**src/rtl/ysyx_22040386_pkg.sv**
```systemverilog
// Shared constants for the writeback path: source indices and default widths
// of the GPR write port.
package ysyx_22040386_pkg;

    localparam int WB_SRC_PIPE = 0;
    localparam int WB_SRC_LSU  = 1;
    localparam int WB_SRC_MDU  = 2;
    localparam int NUM_WB_SRC  = 3;

    localparam int WB_DATA_W = 64;
    localparam int WB_ADDR_W = 5;

endpackage

```
**src/rtl/ysyx_22040386_rr_pick.sv**
```systemverilog
// Rotate-priority picker: grants the first valid requester at or after ptr,
// scanning upward modulo N. Purely combinational; ptr must be below N.
module ysyx_22040386_rr_pick #(
    parameter int N     = 3,
    parameter int PTR_W = 2
) (
    input  logic [N-1:0]     valid,
    input  logic [PTR_W-1:0] ptr,
    output logic [N-1:0]     grant,
    output logic [PTR_W-1:0] idx,
    output logic             any
);

    // One extra bit so ptr + offset cannot overflow before the modulo fold.
    logic [PTR_W:0] pos;

    always_comb begin
        grant = '0;
        idx   = '0;
        any   = 1'b0;
        pos   = '0;
        for (int k = 0; k < N; k++) begin
            pos = {1'b0, ptr} + (PTR_W+1)'(k);
            if (pos >= (PTR_W+1)'(N)) begin
                pos = pos - (PTR_W+1)'(N);
            end
            if (!any && valid[pos[PTR_W-1:0]]) begin
                grant[pos[PTR_W-1:0]] = 1'b1;
                idx                   = pos[PTR_W-1:0];
                any                   = 1'b1;
            end
        end
    end

endmodule

```
**src/rtl/ysyx_22040386_wb_arbiter.sv**
```systemverilog
// Round-robin arbiter sharing the single GPR write port between the pipeline
// WB stage, the LSU load return and the MDU; the winning write is registered.
module ysyx_22040386_wb_arbiter
    import ysyx_22040386_pkg::*;
#(
    parameter int NUM_REQ = NUM_WB_SRC,
    parameter int DATA_W  = WB_DATA_W,
    parameter int ADDR_W  = WB_ADDR_W
) (
    input  logic                       clk,
    input  logic                       rst,
    input  logic [NUM_REQ-1:0]         i_req_valid,
    input  logic [NUM_REQ*ADDR_W-1:0]  i_req_addr,
    input  logic [NUM_REQ*DATA_W-1:0]  i_req_data,
    output logic [NUM_REQ-1:0]         o_req_ready,
    input  logic                       i_hold,
    output logic                       o_reg_wr_en,
    output logic [ADDR_W-1:0]          o_reg_wr_addr,
    output logic [DATA_W-1:0]          o_reg_wr_data,
    output logic                       o_busy
);

    localparam int PTR_W = (NUM_REQ > 1) ? $clog2(NUM_REQ) : 1;
    localparam logic [PTR_W-1:0] LAST_IDX = PTR_W'(NUM_REQ - 1);

    logic [ADDR_W-1:0] req_addr [NUM_REQ];
    logic [DATA_W-1:0] req_data [NUM_REQ];

    generate
        for (genvar gi = 0; gi < NUM_REQ; gi++) begin : g_unpack
            assign req_addr[gi] = i_req_addr[gi*ADDR_W +: ADDR_W];
            assign req_data[gi] = i_req_data[gi*DATA_W +: DATA_W];
        end
    endgenerate

    logic [NUM_REQ-1:0] pick_valid;
    logic [NUM_REQ-1:0] grant;
    logic [PTR_W-1:0]   rr_ptr;
    logic [PTR_W-1:0]   win_idx;
    logic               xfer;
    logic [ADDR_W-1:0]  win_addr;
    logic [DATA_W-1:0]  win_data;

    // Hold and reset both mask the request vector, so no grant can leak out.
    assign pick_valid = (i_hold || rst) ? '0 : i_req_valid;

    ysyx_22040386_rr_pick #(
        .N     (NUM_REQ),
        .PTR_W (PTR_W)
    ) u_pick (
        .valid (pick_valid),
        .ptr   (rr_ptr),
        .grant (grant),
        .idx   (win_idx),
        .any   (xfer)
    );

    assign o_req_ready = grant;
    assign win_addr    = req_addr[win_idx];
    assign win_data    = req_data[win_idx];
    assign o_busy      = (|i_req_valid) || o_reg_wr_en;

    always_ff @(posedge clk or posedge rst) begin
        if (rst) begin
            rr_ptr        <= '0;
            o_reg_wr_en   <= 1'b0;
            o_reg_wr_addr <= '0;
            o_reg_wr_data <= '0;
        end else begin
            o_reg_wr_en <= 1'b0;
            if (xfer) begin
                rr_ptr        <= (win_idx == LAST_IDX) ? '0 : win_idx + 1'b1;
                // x0 writes are consumed but never reach the register file.
                o_reg_wr_en   <= (win_addr != '0);
                o_reg_wr_addr <= win_addr;
                o_reg_wr_data <= win_data;
            end
        end
    end

endmodule
```
**config.mk**
```make
export PLATFORM = asap7
export DESIGN_NAME = ysyx_22040386_wb_arbiter
export DESIGN_NICKNAME = d
export VERILOG_FILES = /design/src/rtl/ysyx_22040386_pkg.sv /design/src/rtl/ysyx_22040386_rr_pick.sv /design/src/rtl/ysyx_22040386_wb_arbiter.sv
export SDC_FILE = /design/constraint.sdc
export NUM_CORES = 1
export LEC_CHECK = 0
export ABC_AREA = 1
export BUFFER_PORTS_ARGS = -buffer_cell BUFx2_ASAP7_75t_R
export CAP_MARGIN = 10
export CORE_AREA = 0.8 0.8 13.5 15
export CORNER = BC
export CTS_CLUSTER_DIAMETER = 30
export DETAILED_ROUTE_END_ITERATION = 7
export DIE_AREA = 0 0 14.3 15.8
export PLACE_DENSITY = 0.73
export SYNTH_ARGS = -nofsm -noshare
export SYNTH_HDL_FRONTEND = slang
export SYNTH_SLANG_ARGS = --single-unit
```
**constraint.sdc**
```tcl
# times in ps, capacitances in fF
create_clock -name clk -period 327 [get_ports clk]
set_clock_uncertainty 5 [all_clocks]
set_input_delay 65.4 -clock clk [delete_from_list [all_inputs] [get_ports clk]]
set_output_delay 65.4 -clock clk [all_outputs]
set_load 1 [all_outputs]
```
# After elaboration in Yosys (flattened, before gate mapping)
# Cells that the tools add are included.
# Widths: inputs -> output; s select.
# classes
add_sub_neg	6
magnitude_cmp	10
eq_ne	1
mux	33
n_bitwise	3
reduce_logical	11
# ops
cell	n
$bmux 64 s2	1
$mux 64	2
$mux 2	7
$mux 3	4
$bmux 5 s2	1
$mux 1	10
$mux 5	2
$lt 2x3->1 const B	3
$bmux 1 s2	3
$demux 1 s2	3
$ge 2x1->1 const B	3
$ge 3x2->1 const B	2
$or 3x3->3	2
$sub 2x2->2 const B	3
$logic_and 1x1->1	5
$reduce_bool 5->1	1
$add 2x1->3 const B	1
$add 2x2->3 const B	1
$ge 3x3->1 const B	1
$not 2->3	1
$reduce_or 3->1	1
$add 2x1->2 const B	1
$eq 2x2->1 const B	1
$ge 2x2->1 const B	1
other kinds (2)	4
# word_totals
register_bits	72
in_bits	213
output_inout_bits	74
word_cells	68

# Logic depth before layout (Yosys ltp)
# Gate-level depths: netlist of run 1.
# logic_depth
ltp_word	17
ltp_mapped	14
mapped_depth_nobuf	13

# Modules after synthesis
# A second synthesis of run 1 with hierarchy kept.
# hier_totals
hier_cells	458
hier_area_um2	64.866
# by_module_without_submodules
module	instances	cells_each	area_each_um2	seq_area_each_um2
ysyx_22040386_wb_arbiter	1	423	61.528	27.294
ysyx_22040386_rr_pick	1	35	3.339	0.000

# Worst setup path before layout of run 1
# No wires, ideal clock.
# synth_path
path_type	input to output
from	in rst
to	out o_req_ready[0]
arrival_time_ps	213.6
required_time_ps	256.6
setup_slack_ps	43.0
cell_stages	9
n_path_buf	1
path_cell_list	NOR2x2 > NAND2x1 > NOR2x1 > NOR3x1 > NAND2x1 > OAI21x1 > NOR2x2 > BUFx3 > AND3x1
# synth_via
elab_chain_cells	11
elab_cells_between_ends	19
# synth_rtl
element	line_no	source
start, declared	ysyx_22040386_wb_arbiter.sv:11	input logic rst,
$logic_or 1x1->1 *	ysyx_22040386_wb_arbiter.sv:45	assign pick_valid = (i_hold || rst) ? '0 : i_req_valid;
$mux 3 *	ysyx_22040386_wb_arbiter.sv:45	
$bmux 1 s2	ysyx_22040386_rr_pick.sv:27	if (!any && valid[pos[PTR_W-1:0]]) begin
$mux 1 (not written as such)	ysyx_22040386_rr_pick.sv:27	
$mux 1	ysyx_22040386_rr_pick.sv:27	
$logic_not 1->1	ysyx_22040386_rr_pick.sv:27	
$logic_and 1x1->1	ysyx_22040386_rr_pick.sv:27	
$mux 1	ysyx_22040386_rr_pick.sv:27	
$logic_not 1->1	ysyx_22040386_rr_pick.sv:27	
$logic_and 1x1->1	ysyx_22040386_rr_pick.sv:27	
$mux 3 *	ysyx_22040386_rr_pick.sv:27	
end, declared	ysyx_22040386_wb_arbiter.sv:15	output logic [NUM_REQ-1:0] o_req_ready,
# Mark *: on every way between the ends. The rest lies on a longest branch, timed or not. The select of a mux whose other input is x is not followed.

# Worst setup path after layout of run 1
# layout_path
from	reg rr_ptr[0]
to	out o_req_ready[0]
# layout_via
elab_chain_cells	11
elab_cells_between_ends	43
# layout_rtl
element	line_no	source
start, declared	ysyx_22040386_wb_arbiter.sv:38	logic [PTR_W-1:0] rr_ptr;
start signal, assigned	ysyx_22040386_wb_arbiter.sv:72	rr_ptr <= (win_idx == LAST_IDX) ? '0 : win_idx + 1'b1;
$add 2x1->3, or another cell as far along	ysyx_22040386_rr_pick.sv:23	pos = {1'b0, ptr} + (PTR_W+1)'(k);
$ge 3x2->1, or another cell as far along	ysyx_22040386_rr_pick.sv:24	if (pos >= (PTR_W+1)'(N)) begin
$mux 2, or another cell as far along	ysyx_22040386_rr_pick.sv:24	
$lt 2x3->1 (not written as such), or another cell as far along	ysyx_22040386_rr_pick.sv:28	grant[pos[PTR_W-1:0]] = 1'b1;
$logic_and 1x1->1 (not written as such), or another cell as far along	ysyx_22040386_rr_pick.sv:28	
$mux 1 (not written as such), or another cell as far along	ysyx_22040386_rr_pick.sv:28	
$demux 1 s2, or another cell as far along	ysyx_22040386_rr_pick.sv:28	
$or 3x3->3 (no source line) or $mux 1 (tied branches)	-	
$mux 3 or $logic_not 1->1 (tied branches)	ysyx_22040386_rr_pick.sv:27	
$or 3x3->3 (no source line) or $logic_and 1x1->1 (tied branches)	-	
$mux 3 *	ysyx_22040386_rr_pick.sv:27	
# Marked as above.

==> results of run 1 <==
-- layout make-up --
class,instances,area (um^2),share of cell area [%]
Clock inverter,4,0.321,0.319
Tie cell,72,3.15,3.13
Multi-Input combinational cell,386,38.3,38.1
Timing Repair Buffer,304,23.2,23.1
Tap cell,104,3.03,3.02
Sequential cell,72,27.3,27.1
Inverter,85,3.85,3.83
Clock buffer,12,1.40,1.39
-- cells in the final DEF, fill, tap and decap left out --
master | Yosys | final
BUFx2 | 31 | 287
OA21x2 | 192 | 192
INVx1 | 80 | 78
NAND2x1 | 74 | 74
DFFASRHQNx1 | 72 | 72
TIEHIx1 | 1 | 72
AO21x1 | 71 | 71
OAI21x1 | 9 | 9
BUFx4 | 0 | 9
BUFx3 | 10 | 9
NOR2x1 | 10 | 8
BUFx6f | 0 | 8
NOR2x2 | 5 | 7
INVx2 | 4 | 6
AND2x2 | 5 | 5
NOR3x1 | 4 | 4
NAND3x1 | 3 | 3
INVx4 | 1 | 3
AND5x1 | 2 | 2
OR4x1 | 2 | 2
OAI22x1 | 2 | 2
INVx3 | 0 | 2
XOR2x2 | 1 | 1
XNOR2x2 | 1 | 1
NAND2x2 | 1 | 1
AND4x1 | 1 | 1
AO221x1 | 1 | 1
AND3x1 | 1 | 1
AOI21x1 | 1 | 1
BUFx12 | 0 | 1
BUFx8 | 0 | 1
BUFx24 | 0 | 1
-- flip-flops by register name, summed over array words and instances (netlist names) --
register,cells
o_reg_wr_en,1
o_reg_wr_data,64
rr_ptr,2
o_reg_wr_addr,5
-- power by group through the flow --
stage / Clock, mW / Sequential, mW / Combinational (mW)
floorplan: 0 / 0.721 / 1.29
global placement: 0 / 0.732 / 1.61
detailed placement: 0 / 0.733 / 1.61
CTS: 0.239 / 0.719 / 1.63
global route: 0.250 / 0.725 / 1.75
finish: 0.236 / 0.715 / 1.66
-- metrics by stage --
stage / hold WS (ps) / total power, mW / setup WS (ps) / setup TNS, ps / cells
2_1_floorplan: 41.9 / 2.01 / 43.0 / 0 / 658
3_3_place_gp: 42.9 / 2.34 / 16.2 / 0 / 1015
3_5_place_dp: 42.8 / 2.34 / 12.8 / 0 / 1015
4_1_cts: 35.3 / 2.59 / -0.542 / -0.542 / 1034
5_1_grt: 33.8 / 2.72 / 0.133 / 0 / 1039
6_report: 37.1 / 2.61 / 9.69 / 0 / 1039
-- path summary, 6_finish.rpt --
path	end	from	slack, ps	cells after the start
worst max-delay path	o_req_ready[0]	rr_ptr[0]	10	9
worst min-delay path	rr_ptr[0]	rst	37	3
worst max register to register	o_reg_wr_data[55]	rr_ptr[1]	36	14
worst min register to register	o_reg_wr_data[5]	o_reg_wr_data[5]	43	2
max in group asynchronous	o_reg_wr_data[43]	rst	242	3
min in group clk	o_reg_wr_data[7]	i_req_data[135]	37	3
-- logic make-up after synthesis --
| family | Yosys count | synth area share, % |
|---|---|---|
| AOI/OAI and AO/OA | 276 | 37.6 |
| xor gates and xnor gates | 2 | 0.440 |
| buffers and inverters | 128 | 10.3 |
| DFF | 72 | 37.4 |
| other | 1 | 0.0600 |
| and+or+nand+nor | 108 | 14.3 |
-- metal layers --
| layer | part of all wire [%] | wire length, um | vias to the layer above |
|---|---|---|---|
| M7 | 0 | 0 | - |
| M2 | 35 | 674 | 3328 |
| M1 | - | - | 2549 |
| M6 | 0 | 0 | 0 |
| M4 | 9.3 | 181 | 212 |
| M5 | 11 | 208 | 0 |
| M3 | 46 | 889 | 443 |
-- worst max-delay path, cell delays in order (launching register included) --
cell         delay [ps]
DFFASRHQNx1          44
BUFx6f               17
XNOR2x2              27
NAND2x1              11
NAND3x1              10
OR4x1                32
NOR2x2               13
INVx2                11
AND3x1               17
BUFx2                15
-- timing repair --
action / 4_1_cts / 5_1_grt
hold endpoints to repair: 0 / 0
resized for setup: 1 / 1
cloned: 0 / 0
setup endpoints to repair: 2 / 1
setup buffers: 3 / 5
pin swaps: 0 / 5
==> results.md, run 1 <==
- Setup violators final: 0
- Share of the synthesized area in the top cell type: 37.4%
- CTS Hold Bufs: 0
- M3 global-route usage: 20.3%
- Flop pwr share: 27.4%
- Pwr dens: 26,000 nW/um^2
- Int Power: 1.66 mW
- Status: finished clean
- Clk root buf: BUFx4
- Port bufs: 286
- Starting density of the core: 40.9%
- HPWL after DPL: 1470 um
- Most common cell in the netlist: OA21x2
- Remaining antenna violation count after routing: 0
- Placed inst area: 97.9 um^2
- Sinks on Clock Net: 72
- Post-Route WL: 1950 um
- Share of post-route cells with drive strength above 1: 57.1%
- Area leader, netlist: DFFASRHQNx1
- Global-route wire length before repair: 3010 um
- Slew HR: 52.2%
- Ys async rst share: 100%
- Final Util: 56.4%
- Setup repair after global routing missed its margin: false
- Peak Freq: 3.15 GHz
- Largest net degree at the start of global routing: 137
- Overflow after GRT: 0
- #FFs+latches synth: 72
- Maxcap violations: 0
- Clock power share: 9.0%
- Combinational share of power: 63.6%
- Synth unique cells: 27
- Post-synthesis sequential area ratio: 37.4%
- Count of final hold-check violations: 0
- Final period utilization: 97.0%
- Layout Nets: 1,143
- Post-route minimum period: 317 ps
- Die span in y: 15.8 um
- Fillers: 1,058
- CTS H-tree lvls: 3
- Total number of yosys warnings: 1
- CTS tree: built
- Core area: 178 um^2
- Insertion delay to the later sink of the worst-skew pair: 46 ps
- Final slew viol count: 0
- GR peak layer: M2
- Clk pin slew, worst setup/hold paths: 17 ps
- Antenna fix cells: 0
- Finished Cell Area: 101 um^2
- Worst path arrival time: 247 ps
- Initial DRC count: 177
- Leak: 54.6 nW
- Post-route DRC: 0
- Top_reg_cell synth: DFFASRHQNx1
- DR vias/cell: 6.29
- Clk buf depth: 2
- Crit path kind: register to output pin
- Initial DRT Pass Iterations: 3
- Worst min path class: primary input to asynchronous set/reset pin
- Number of I/O pins: 287
- CP Capture Type: output pin
- Clock buffer count from CTS: 9
- Peak supply drop: 11.2 mV
- Critical Path RT: 257 ps
- Grt M4 use: 3.22%
- Largest fanout on the critical path: 6
- NetSw: 949 uW
- GPL Wtd Cong: 0.559
- Chip Width: 14.3 um
- Synth top area cells: DFFASRHQNx1 37%, OA21x2 27%, NAND2x1 8.9%
- WL per Instance: 1.88 um
- Worst setup SP type: register
- Leading post-synthesis cells by instance count: 192 x OA21x2, 80 x INVx1, 74 x NAND2x1
- Area grow syn2layout: 37.8%
- Syn_area_per_cell: 0.124 um^2
- Vias: 6,532
- Vias in the first global route: 6,369
- Row count: 52
- Synthesized instance count: 587
- Die ar.: 226 um^2
- GRT Overall Usage: 10.4%
- M2 Use GR: 21.5%
- Sw Ratio: 36.3%
- Slew @ Worst Pin: 153 ps
- Cell area after synthesis: 73.0 um^2
Note: power is estimated with default switching activity, not from simulation.
==> run 2: changes to the inputs <==
clock period = 340 ps   (was 327 ps; I/O delays follow)
==> results.md, run 2 (synthesis results as in run 1) <==
- Clk root buf: BUFx4
- Worst path arrival time: 389 ps (+142 ps)
- Area grow syn2layout: 37.7% (about the same)
- Final slew viol count: 18 (+18)
- Setup repair after global routing missed its margin: false
- Vias: 6,646 (+1.7%)
- Status: finished with violations
- Pwr dens: 25,700 nW/um^2 (-1.3%)
- Largest net degree at the start of global routing: 137 (unchanged)
- Placed inst area: 97.9 um^2 (unchanged)
- Post-route minimum period: 360 ps
- M3 WL: 875 um (-1.6%)
- Most common cell after layout, fill and taps aside: BUFx2
- Clk buf depth: 2 (unchanged)
- WHS Path Cells: 3
- WL per Instance: 1.88 um (about the same)
- Slew HR: -3.47% (-56 points)
- Port bufs: 286 (unchanged)
- Most frequent cells in the layout: 286 x BUFx2, 192 x OA21x2, 78 x INVx1
- DR vias/cell: 6.39 (+1.6%)
- Worst setup SP type: register
- Antenna fix cells: 0 (unchanged)
- CTS H-tree lvls: 3 (unchanged)
- Number of I/O pins: 287 (unchanged)
- GRT Overall Usage: 10.4% (-0.063 points)
- CP Capture Type: register
- Biggest regs: o_reg_wr_data: 64 flops, o_reg_wr_addr: 5 flops, rr_ptr: 2 flops
- Setup TNS: -356 ps (-356 ps)
- Peak Freq: 2.78 GHz
- Clock buffer count from CTS: 9 (unchanged)
- Fillers: 1,018 (-3.8%)
- Largest fanout on the critical path: 136 (+130)
- DP Worst Slack: 25.4 ps (+12.7 ps)
- Post-route DRC: 0 (unchanged)
- CTS tree: built
- Share of post-route cells with drive strength above 1: 57.1% (-0.061 points)
- Sinks on Clock Net: 72 (unchanged)
- Die ar.: 226 um^2 (unchanged)
- Remaining antenna violation count after routing: 0 (unchanged)
- Critical Path RT: 369 ps (+112 ps)
- PnR worst setup slack: -20.2 ps (-29.9 ps)
- Initial DRT Pass Iterations: 2 (-1)
- Overflow after GRT: 0 (unchanged)
- GPL Wtd Cong: 0.561 (+0.50%)
- Layout Nets: 1,144 (+0.087%)
- Die span in y: 15.8 um (unchanged)
- Clk pin slew, worst setup/hold paths: 20 ps (+3 ps)
- Core area: 178 um^2 (unchanged)
- Worst hold margin: 39.0 ps (+1.91 ps)
- Vias in the first global route: 6,347 (-0.35%)
- Initial DRC count: 141 (-20%)
- Maxcap violations: 0 (unchanged)
- Violated checks: slew limit, setup timing
- R2r worst-path depth: 9 (-5)
- Global-route wire length before repair: 3010 um (about the same)
- Insertion delay to the later sink of the worst-skew pair: 47 ps (about the same)
- Worst min path class: primary input to register
- Row count: 52 (unchanged)
- Wire length on M2: 665 um (-1.3%)
- Top reg by flops: o_reg_wr_data
- HPWL after DPL: 1490 um (+1.2%)
- Slew @ Worst Pin: 331 ps (+178 ps)
- Finished Cell Area: 100 um^2 (about the same)
- Starting density of the core: 40.9% (unchanged)
- Post-Route WL: 1960 um (+0.15%)
- Setup violators final: 25 (+25)
- Count of final hold-check violations: 0 (unchanged)
- M4 wire len: 183 um (+1.1%)
- Final period utilization: 106%
- Leak: 54.5 nW (-0.25%)
- Chip Width: 14.3 um (unchanged)
- Peak supply drop: 10.9 mV (-2.8%)
- Crit path kind: register to register
- Max reg flops: 64 (unchanged)
-- run 2: metal layers --
metal | part of all wire, % | GRT usage, %
M7 | 0 | 0
M6 | 0 | 0
M5 | 12 | 7.21
M4 | 9.4 | 3.40
M3 | 45 | 19.9
M2 | 34 | 20.8
-- run 2: report_power, final --
group          switching, mW  leakage, nW  total [mW]  internal [mW]
combinational          0.680         44.2        1.65          0.967
clock                  0.127         1.48       0.240          0.113
sequential             0.113         8.80       0.690          0.577
total                  0.920         54.5        2.58           1.66
-- run 2: worst max-delay path: stages, from the launching register on --
cell and delay, ps:
DFFASRHQNx1 60, INVx2 18, NOR2x2 12, INVx1 11
NOR2x1 15, OR4x1 34, NOR2x2 14, BUFx24 26
AO21x1 29, OA21x2 16
-- run 2: path summary, 6_finish.rpt --
kind                                  startpoint                end  slack [ps]
worst max register to register         rr_ptr[1]  o_reg_wr_data[15]         -20
worst min register to register  o_reg_wr_data[7]   o_reg_wr_data[7]          43
min in group asynchronous                    rst        o_reg_wr_en          46
max in group asynchronous                    rst  o_reg_wr_data[37]         209
worst min-delay path             i_req_data[156]  o_reg_wr_data[28]          39
worst max-delay path                   rr_ptr[1]  o_reg_wr_data[15]         -20
-- run 2: final cells by class --
| type | count | area [um^2] | share of cell area (%) |
|---|---|---|---|
| Clock buffer | 11 | 1.39 | 1.38 |
| Clock inverter | 5 | 0.452 | 0.450 |
| Inverter | 85 | 3.85 | 3.83 |
| Multi-Input combinational cell | 386 | 38.2 | 38.0 |
| Sequential cell | 72 | 27.3 | 27.2 |
| Tap cell | 104 | 3.03 | 3.02 |
| Tie cell | 72 | 3.15 | 3.13 |
| Timing Repair Buffer | 305 | 23.1 | 23.0 |
-- run 2: repair_timing --
action                                  in CTS  in global routing
pin swaps                                    0                  1
hold buffers                                 0                  0
setup buffers                                1                  6
resized for setup                            0                  1
hold endpoints to repair                     0                  0
endpoints found under the setup margin       2                  2
-- run 2: stage by stage --
step	power [mW]	instances	util (%)
2_1_floorplan	1.94	658	-
3_3_place_gp	2.25	1017	55.0
3_5_place_dp	2.26	1017	55.0
4_1_cts	2.50	1034	56.1
5_1_grt	2.63	1040	56.4
6_report	2.58	1040	56.4
==> run 3: changes to the inputs <==
SETUP_SLACK_MARGIN = 50.0   (was unset)
==> results.md, run 3 (synthesis results as in run 1) <==
- Status: finished clean
- Largest fanout on the critical path: 68 (-50%)
- Post-route minimum period: 315 ps (-45.5 ps)
- CP Capture Type: register
- Core area: 178 um^2 (unchanged)
- Layout Nets: 1,150 (+0.52%)
- Remaining antenna violation count after routing: 0 (unchanged)
- Setup violators final: 0 (-100%)
- Power, Total: 2.57 mW (-0.11%)
- Crit path kind: register to register
- Final slew viol count: 0 (-18)
- CTS tree: built
- Sinks on Clock Net: 72 (unchanged)
- Insertion delay to the later sink of the worst-skew pair: 47 ps (about the same)
- Global-route wire length before repair: 3040 um (+0.83%)
- Worst min path class: primary input to register
- Clock buffer count from CTS: 9 (unchanged)
- DR vias/cell: 6.43 (+0.61%)
- Post-Route WL: 2000 um (+2.0%)
- Starting density of the core: 40.9% (unchanged)
- Finished Cell Area: 102 um^2 (+1.4%)
- Die ar.: 226 um^2 (unchanged)
- Multi-input gate area: 38.3 um^2 (+0.15%)
- Initial DRC count: 137 (-2.8%)
- Area grow syn2layout: 39.6%
- CTS H-tree lvls: 3 (unchanged)
- GRT Overall Usage: 10.5% (+0.099 points)
- Slew HR: 46.0% (+49 points)
- Setup TNS: 0 ps (+356 ps)
- CTS Hold Bufs: 0 (unchanged)
- Row count: 52 (unchanged)
- Largest net degree at the start of global routing: 137 (unchanged)
- Fillers: 1,017 (-0.098%)
- Most frequent cells in the layout: 285 x BUFx2, 192 x OA21x2, 77 x INVx1
- Register Area: 27.3 um^2 (unchanged)
- Vias: 6,725 (+1.2%)
- Share of post-route cells with drive strength above 1: 57.5% (+0.49 points)
- Port bufs: 286 (unchanged)
- Biggest regs: o_reg_wr_data: 64 flops, o_reg_wr_addr: 5 flops, rr_ptr: 2 flops
- GPL Wtd Cong: 0.561 (unchanged)
- Worst path arrival time: 345 ps (-44 ps)
- Most common cell after layout, fill and taps aside: BUFx2
- Setup repair after global routing missed its margin: true
- Initial DRT Pass Iterations: 3 (+1)
- Post-route DRC: 0 (unchanged)
- Worst setup SP type: register
- Maxcap violations: 0 (unchanged)
- Count of final hold-check violations: 0 (unchanged)
- Overflow after GRT: 0 (unchanged)
- Clk pin slew, worst setup/hold paths: 20 ps (about the same)
- Leak: 56.4 nW (+3.4%)
- Final period utilization: 92.6% (-13 points)
- WL per Instance: 1.91 um (+1.4%)
- Pwr dens: 25,300 nW/um^2 (-1.5%)
- Critical Path RT: 370 ps (+2 ps)
- Clk buf depth: 2 (unchanged)
- Vias in the first global route: 6,370 (+0.36%)
- Reg-to-reg setup timing slack: 25 ps (+46 ps)
- Top reg by flops: o_reg_wr_data
- Die span in y: 15.8 um (unchanged)
- Peak supply drop: 7.67 mV (-29%)
- Chip Width: 14.3 um (unchanged)
- Finished Layout Cells: 1,046 (+0.58%)
- Slew @ Worst Pin: 173 ps (-158 ps)
- HPWL after DPL: 1490 um (unchanged)
- Peak Freq: 3.18 GHz (+14%)
- Number of I/O pins: 287 (unchanged)
- Clk root buf: BUFx4
- Antenna fix cells: 0 (unchanged)
- Placed inst area: 97.9 um^2 (unchanged)
- Max reg flops: 64 (unchanged)
- Inst Count DP: 1,017 (unchanged)
## run 3: final timing paths
path / start / to / depth (start not counted)
worst max-delay path: rr_ptr[0] / o_reg_wr_data[51] / 10
worst min-delay path: i_req_data[156] / o_reg_wr_data[28] / 3
worst max register to register: rr_ptr[0] / o_reg_wr_data[51] / 10
worst min register to register: o_reg_wr_data[7] / o_reg_wr_data[7] / 2
max in group asynchronous: rst / o_reg_wr_data[37] / 3
min in group asynchronous: rst / o_reg_wr_en / 2
## run 3: power breakdown
group	total [mW]	internal, mW	switching, mW
Clock	0.240	0.113	0.127
Sequential	0.690	0.577	0.113
Combinational	1.64	0.949	0.696
## run 3: timing repair
item | in CTS | in global routing
setup buffers | 10 | 2
pin swaps | 8 | 4
gates cloned | 0 | 1
setup endpoints to repair | 62 | 68
resized for setup | 8 | 10
## run 3: worst max-delay path, cell delays in order (launching register included)
cell,delay [ps]
DFFASRHQNx1,51
BUFx6f,18
XNOR2x2,27
NAND2x1,10
NAND3x1,11
OR4x1,30
NOR2x2,12
BUFx3,19
BUFx24,21
AO21x1,27
OA21x2,16
## run 3: area by class of cell
cell class                      instances  share of cell area [%]
Clock buffer                           11                    1.36
Clock inverter                          5                   0.444
Inverter                               85                    3.82
Multi-Input combinational cell        386                    37.6
Sequential cell                        72                    26.8
Tap cell                              104                    2.98
Tie cell                               72                    3.09
Timing Repair Buffer                  311                    23.9
## run 3: per-stage QoR
stage / hold WS, ps / setup WS, ps / utilization [%]
global route: 36.2 / 16.9 / 57.2
detailed placement: 42.9 / 25.4 / 55.0
CTS: 37.4 / 24.7 / 56.6
floorplan: 41.9 / 50.8 / -
global placement: 42.6 / 27.5 / 55.0
finish: 39.0 / 25.3 / 57.2
## run 3: per-layer routing
layer / vias to the layer above / part of all wire [%] / global-route usage [%] / wire [um]
M1: 2563 / - / - / -
M2: 3448 / 33 / 21.2 / 668
M3: 508 / 45 / 20.0 / 906
M4: 206 / 9.6 / 3.40 / 192
M5: 0 / 11 / 7.21 / 227
M6: 0 / 0 / 0 / 0
M7: - / 0 / 0 / 0
